File: src/rtl/sd_sinc_filter_if.sv
// Bitstream, configuration and read-handshake bundle between the input control
// unit / register stage (master) and the sinc decimation filter (slave).
interface sd_sinc_filter_if #(
    parameter int ACC_W = 25
);
    logic             sd_dsd_in;
    logic             sd_clk_in;
    logic             reg_en;
    logic [1:0]       reg_ftype;
    logic [7:0]       reg_osr;
    logic             rd_ack;
    logic [ACC_W-1:0] data_out;
    logic             data_ready;
    logic             data_pend;
    logic             data_ovr;

    modport master (
        output sd_dsd_in, sd_clk_in, reg_en, reg_ftype, reg_osr, rd_ack,
        input  data_out, data_ready, data_pend, data_ovr
    );

    modport slave (
        input  sd_dsd_in, sd_clk_in, reg_en, reg_ftype, reg_osr, rd_ack,
        output data_out, data_ready, data_pend, data_ovr
    );
endinterface

File: src/rtl/sd_sinc_filter.sv
// Decimating sinc1/2/3 (CIC) filter: bit strobe detect, three integrators, decimation
// counter, comb cascade with start-up settling, and a pending/overrun read handshake.
module sd_sinc_filter #(
    parameter int ACC_W = 25
) (
    input logic             SYSCLK,
    input logic             SYSRST,
    sd_sinc_filter_if.slave bus
);
    typedef logic [ACC_W-1:0] acc_t;

    logic       clk_prev_q, clk_prev_d;
    logic [1:0] ftype_q, ftype_d;
    logic [7:0] osr_q, osr_d;
    logic [7:0] dec_cnt_q, dec_cnt_d;
    logic       dec_evt_q, dec_evt_d;
    logic [1:0] settle_q, settle_d;
    acc_t       integ1_q, integ1_d, integ2_q, integ2_d, integ3_q, integ3_d;
    acc_t       dly1_q, dly1_d, dly2_q, dly2_d, dly3_q, dly3_d;
    acc_t       data_out_q, data_out_d;
    logic       data_ready_q, data_ready_d;
    logic       data_pend_q, data_pend_d;
    logic       data_ovr_q, data_ovr_d;

    logic       strobe_s, restart_s;
    logic [1:0] settle_max_s;
    acc_t       bit_s, comb_in_s, diff1_s, diff2_s, diff3_s, result_s;

    // Strobe/restart detection and order-dependent tap of the integrator/comb chain.
    always_comb begin
        strobe_s  = bus.sd_clk_in & ~clk_prev_q & bus.reg_en;
        restart_s = ~bus.reg_en | (bus.reg_ftype != ftype_q) | (bus.reg_osr != osr_q);
        bit_s     = {{(ACC_W-1){1'b0}}, bus.sd_dsd_in};
        case (ftype_q)
            2'b00:   begin settle_max_s = 2'd0; comb_in_s = integ1_q; end
            2'b01:   begin settle_max_s = 2'd1; comb_in_s = integ2_q; end
            default: begin settle_max_s = 2'd2; comb_in_s = integ3_q; end
        endcase
        diff1_s = comb_in_s - dly1_q;
        diff2_s = diff1_s - dly2_q;
        diff3_s = diff2_s - dly3_q;
        case (ftype_q)
            2'b00:   result_s = diff1_s;
            2'b01:   result_s = diff2_s;
            default: result_s = diff3_s;
        endcase
    end

    // Filter datapath next state; a restart wipes all history but leaves the last word.
    always_comb begin
        clk_prev_d   = bus.sd_clk_in;
        ftype_d      = bus.reg_ftype;
        osr_d        = bus.reg_osr;
        integ1_d     = integ1_q;
        integ2_d     = integ2_q;
        integ3_d     = integ3_q;
        dec_cnt_d    = dec_cnt_q;
        dec_evt_d    = 1'b0;
        settle_d     = settle_q;
        dly1_d       = dly1_q;
        dly2_d       = dly2_q;
        dly3_d       = dly3_q;
        data_out_d   = data_out_q;
        data_ready_d = 1'b0;
        if (restart_s) begin
            integ1_d  = '0;
            integ2_d  = '0;
            integ3_d  = '0;
            dec_cnt_d = 8'd0;
            settle_d  = 2'd0;
            dly1_d    = '0;
            dly2_d    = '0;
            dly3_d    = '0;
        end else begin
            if (strobe_s) begin
                // Each stage accumulates the freshly updated value of the stage before it.
                integ1_d = integ1_q + bit_s;
                integ2_d = integ2_q + integ1_d;
                integ3_d = integ3_q + integ2_d;
                if (dec_cnt_q == osr_q) begin
                    dec_cnt_d = 8'd0;
                    dec_evt_d = 1'b1;
                end else begin
                    dec_cnt_d = dec_cnt_q + 8'd1;
                end
            end else begin
                dec_evt_d = 1'b0;
            end
            if (dec_evt_q) begin
                dly1_d = comb_in_s;
                dly2_d = diff1_s;
                dly3_d = diff2_s;
                if (settle_q == settle_max_s) begin
                    data_out_d   = result_s;
                    data_ready_d = 1'b1;
                end else begin
                    settle_d = settle_q + 2'd1;
                end
            end else begin
                data_ready_d = 1'b0;
            end
        end
    end

    // Read handshake: a coincident rd_ack cannot cancel a new word but does clear overrun.
    always_comb begin
        if (data_ready_q) begin
            data_pend_d = 1'b1;
        end else if (bus.rd_ack) begin
            data_pend_d = 1'b0;
        end else begin
            data_pend_d = data_pend_q;
        end
        if (bus.rd_ack) begin
            data_ovr_d = 1'b0;
        end else if (data_ready_q & data_pend_q) begin
            data_ovr_d = 1'b1;
        end else begin
            data_ovr_d = data_ovr_q;
        end
    end

    // State registers with synchronous reset.
    always_ff @(posedge SYSCLK) begin
        if (SYSRST) begin
            clk_prev_q   <= 1'b0;
            ftype_q      <= 2'd0;
            osr_q        <= 8'd0;
            dec_cnt_q    <= 8'd0;
            dec_evt_q    <= 1'b0;
            settle_q     <= 2'd0;
            integ1_q     <= '0;
            integ2_q     <= '0;
            integ3_q     <= '0;
            dly1_q       <= '0;
            dly2_q       <= '0;
            dly3_q       <= '0;
            data_out_q   <= '0;
            data_ready_q <= 1'b0;
            data_pend_q  <= 1'b0;
            data_ovr_q   <= 1'b0;
        end else begin
            clk_prev_q   <= clk_prev_d;
            ftype_q      <= ftype_d;
            osr_q        <= osr_d;
            dec_cnt_q    <= dec_cnt_d;
            dec_evt_q    <= dec_evt_d;
            settle_q     <= settle_d;
            integ1_q     <= integ1_d;
            integ2_q     <= integ2_d;
            integ3_q     <= integ3_d;
            dly1_q       <= dly1_d;
            dly2_q       <= dly2_d;
            dly3_q       <= dly3_d;
            data_out_q   <= data_out_d;
            data_ready_q <= data_ready_d;
            data_pend_q  <= data_pend_d;
            data_ovr_q   <= data_ovr_d;
        end
    end

    assign bus.data_out   = data_out_q;
    assign bus.data_ready = data_ready_q;
    assign bus.data_pend  = data_pend_q;
    assign bus.data_ovr   = data_ovr_q;
endmodule

File: src/flat_wrapper.sv
// flat-port wrapper written by rule: the top's interface ports become plain ports
module sd_sinc_filter_flat 
#(
    parameter int ACC_W = 25
)
  (SYSCLK, SYSRST, bus_sd_dsd_in, bus_sd_clk_in, bus_reg_en, bus_reg_ftype, bus_reg_osr, bus_rd_ack, bus_data_out, bus_data_ready, bus_data_pend, bus_data_ovr);
  sd_sinc_filter_if #(.ACC_W(ACC_W)) bus_i ();
  input logic SYSCLK;
  input logic SYSRST;
  input wire logic [$bits(bus_i.sd_dsd_in)-1:0] bus_sd_dsd_in;
  input wire logic [$bits(bus_i.sd_clk_in)-1:0] bus_sd_clk_in;
  input wire logic [$bits(bus_i.reg_en)-1:0] bus_reg_en;
  input wire logic [$bits(bus_i.reg_ftype)-1:0] bus_reg_ftype;
  input wire logic [$bits(bus_i.reg_osr)-1:0] bus_reg_osr;
  input wire logic [$bits(bus_i.rd_ack)-1:0] bus_rd_ack;
  output wire logic [$bits(bus_i.data_out)-1:0] bus_data_out;
  output wire logic [$bits(bus_i.data_ready)-1:0] bus_data_ready;
  output wire logic [$bits(bus_i.data_pend)-1:0] bus_data_pend;
  output wire logic [$bits(bus_i.data_ovr)-1:0] bus_data_ovr;
  assign bus_i.sd_dsd_in = bus_sd_dsd_in;
  assign bus_i.sd_clk_in = bus_sd_clk_in;
  assign bus_i.reg_en = bus_reg_en;
  assign bus_i.reg_ftype = bus_reg_ftype;
  assign bus_i.reg_osr = bus_reg_osr;
  assign bus_i.rd_ack = bus_rd_ack;
  assign bus_data_out = bus_i.data_out;
  assign bus_data_ready = bus_i.data_ready;
  assign bus_data_pend = bus_i.data_pend;
  assign bus_data_ovr = bus_i.data_ovr;
  sd_sinc_filter #(.ACC_W(ACC_W)) u_core (.SYSCLK(SYSCLK), .SYSRST(SYSRST), .bus(bus_i));
endmodule
File: config.mk
export PLATFORM = asap7
export DESIGN_NAME = sd_sinc_filter_flat
export DESIGN_NICKNAME = d
export VERILOG_FILES = /design/src/rtl/sd_sinc_filter_if.sv /design/src/rtl/sd_sinc_filter.sv /design/src/flat_wrapper.sv
export SDC_FILE = /design/constraint.sdc
export NUM_CORES = 1
export LEC_CHECK = 0
export BUFFER_PORTS_ARGS = -buffer_cell BUFx2_ASAP7_75t_R
export CAP_MARGIN = 20
export CORE_UTILIZATION = 30
export CORNER = WC
export CTS_CLUSTER_DIAMETER = 8
export DETAILED_ROUTE_END_ITERATION = 8
export HOLD_SLACK_MARGIN = 12.0
export PLACE_DENSITY_LB_ADDON = 0.1
export SLEW_MARGIN = 20
export SYNTH_ARGS = -nofsm -noshare
export SYNTH_HDL_FRONTEND = slang
export SYNTH_SLANG_ARGS = --single-unit
File: constraint.sdc
# times in ps, capacitances in fF
create_clock -name SYSCLK -period 1570 [get_ports SYSCLK]
set_input_delay 314 -clock SYSCLK [delete_from_list [all_inputs] [get_ports SYSCLK]]
set_output_delay 314 -clock SYSCLK [all_outputs]
set_load 3 [all_outputs]
==> impl_metrics.ini <==
[routing]
m4WireLength_um = 186
ant_nets = 0
wl_m2_mm = 2.52
route.m3.wl_mm = 2.35
drt-wirelength-per-cell_um = 2.31
dr_total_vias = 16700
drtPass1Iterations = 4
routed.top_layer = M5
drt_wl_total_mm = 5.12
vias_per_cell = 7.54
post-route-drc-count = 0
drt_iter0_drc = 385

[power]
peakVddDrop_uv = 835
powerDensity_nw_per_um2 = 1400
cellLeakagePower_nw = 3510

[floorplan]
pin_count = 44
start_util_pct = 30.3
die_height_um = 30.9
core_sq_um = 824
fp-row-count = 106
die_w_um = 30.9
fp.dieArea_sq_um = 952

[sta]
finalSetupViolCount = 0
fmax_mhz = 669
period_share_pct = 95.2
slew_headroom_pct = 26.6
fin_crit_ps = 1494
slew_violations = 0
finalHoldViolCount = 0
rsz0062_at_grt = no
tightest_slew_ps = 235
clock_skew_ps = 10.9

[final_layout]
final_nets = 1966
final_area_sq_um = 257
post-route-util_pct = 31.3
drive_gt1_share_pct = 46.4
antennaDiodeCount = 0
area_delta_synth_final_pct = 3.05

[min_path]
worst_hold_startpoint = u_core.bus.data_out[21]
hold_class = flip-flop to flip-flop

[global_route]
grt_max_degree = 103
grt_usage_pct = 6.46
grt_pass1_vias = 14900
overflow = 0
grt_pass1_wl_mm = 7.91

[critical_path]
cp.arrival_ps = 1607
slowest_stage = DFFHQNx3
end_kind = flip-flop
critPathLaunchType = flip-flop
max_stage_delay_ps = 118
path_max_fanout = 5
crit_buf_inv = 4
rr_startpoint = u_core.ftype_q[0]
cp_data_required_time_ps = 1682
path_class = flip-flop to flip-flop
cp_common_cell = FAx1
timing.critical_path.from = u_core.ftype_q[0]
crit_family = adder cells

[yosys]
yosysMostFrequentCell = BUFx2
ys_seq_area_share_pct = 23.3
synth.avg_cell_area_sq_um = 0.122
synth_ff_type = DFFHQNx1
syn_area_sq_um = 250
synthTopCellsByCount = BUFx2, DFFHQNx1, NAND2x1, OA211x2, XNOR2x2
ys_ff_latch = 200
syn_inst = 2040
syn_nets = 2068
yosys.area.top_type = DFFHQNx1
synthTopCellsByArea = DFFHQNx1, XNOR2x2, OA211x2, BUFx2, NAND2x1
yosysUniqueCellTypes = 44
ys_warn_count = 1
synth_top_area_share_pct = 23.3
async_flop_share_pct = 0

[placed_design]
dp_hpwl_mm = 3.77
dpl-instance-area_sq_um = 249
port_buffers = 43
gp_congestion = 0.553

[clock_network]
hold_buffers = 0
clock_latency_ps = 122
clock_path_buffers = 2
tritoncts = done
cts_made_buffers = 17
htree_num_levels = 4
clock_sinks = 200
clockRootBuffer = BUFx8
cts.clk_slew.worst_paths_ps = 24
cts_resized = 0

[outcome]
status = complete, no violations

[flow_run]
drv_cap = 0
sequential cells by signal, summed over array words and instances, names as in the netlist:
name and flops:
u_core.bus.data_out 25, u_core.dly1_q 25, u_core.dly2_q 25, u_core.dly3_q 25, u_core.integ1_q 25, u_core.integ2_q 25, u_core.integ3_q 25, u_core.dec_cnt_q 8
u_core.osr_q 8, u_core.ftype_q 2, u_core.settle_q 2, u_core.bus.data_ovr 1, u_core.bus.data_pend 1, u_core.bus.data_ready 1, u_core.clk_prev_q 1, u_core.dec_evt_q 1
final timing paths:
check | to | slack (ps) | cells past startpoint
min | u_core.bus.data_out[21] | 88 | 1
min reg2reg | u_core.bus.data_out[21] | 88 | 1
max reg2reg | u_core.bus.data_out[24] | 76 | 28
max | u_core.bus.data_out[24] | 76 | 28
metrics by stage:
step	power (W)	setup WS, ps	setup TNS (ps)	std cells	hold WS, ps
2_1_floorplan	0.000224	0.570	0	2040	82.5
3_3_place_gp	0.000233	-9.35	-19.0	2183	85.2
3_5_place_dp	0.000234	-14.5	-29.8	2183	87.1
4_1_cts	0.000363	9.31	0	2215	88.5
5_1_grt	0.000371	14.3	0	2217	92.6
6_report	0.000359	75.8	0	2217	87.9
placed cells by master, fill, tap and decap left out, drive strengths merged, types with 9 or more instances in the layout:
| master | n |
|---|---|
| XNOR2 | 152 |
| OAI21 | 36 |
| AO221 | 33 |
| BUF | 125 |
| OA31 | 9 |
| AO32 | 16 |
| DFFHQN | 200 |
| AND2 | 103 |
| AO21 | 126 |
| OR3 | 78 |
| NOR2 | 67 |
| XOR2 | 89 |
| OR4 | 13 |
| AND3 | 63 |
| FA | 12 |
| MAJ | 82 |
| OR2 | 65 |
| INV | 148 |
| AND4 | 15 |
| OA21 | 82 |
| AOI211 | 10 |
| OA211 | 165 |
| AOI21 | 26 |
| NAND2 | 173 |
| OR5 | 13 |
cell families (layout without fill, tap and decap cells):
kind of cell	count (synthesis)	in the layout	share of synthesized area, %
flops	200	200	23.3
simple gates	600	600	21.6
xor+xnor	241	241	15.5
compound gates	539	539	25.0
buf+inv	366	277	9.25
fa+ha+maj	94	94	5.29
repair_timing:
item                                    4_1_cts  5_1_grt
pin swaps                                     1        2
setup buffers                                 0        2
endpoints found under the setup margin        1        3
gates cloned                                  0        0
layer usage:
metal,track usage [%],vias up
M6,0,0
M3,12.1,457
M2,16.9,9477
M1,-,6732
M7,0,-
M5,1.24,0
M4,1.19,45
cell type report:
cell class                      count  area, sq um
Multi-Input combinational cell   1474          168
Timing Repair Buffer              103         7.98
Tap cell                          266         7.76
Fill cell                        3761          566
Inverter                          142         6.28
Clock buffer                       22         6.71
Sequential cell                   200         58.4
Clock inverter                     10         1.91
power breakdown:
part / total, W / leakage (nW) / internal [W] / switching (W)
Clock: 0.000131 / 166 / 0.0000758 / 0.0000547
Combinational: 0.000109 / 2840 / 0.0000582 / 0.0000478
Sequential: 0.000120 / 507 / 0.000119 / 0.000000317
Total: 0.000359 / 3510 / 0.000253 / 0.000103
(Power assumes the default switching activity.)
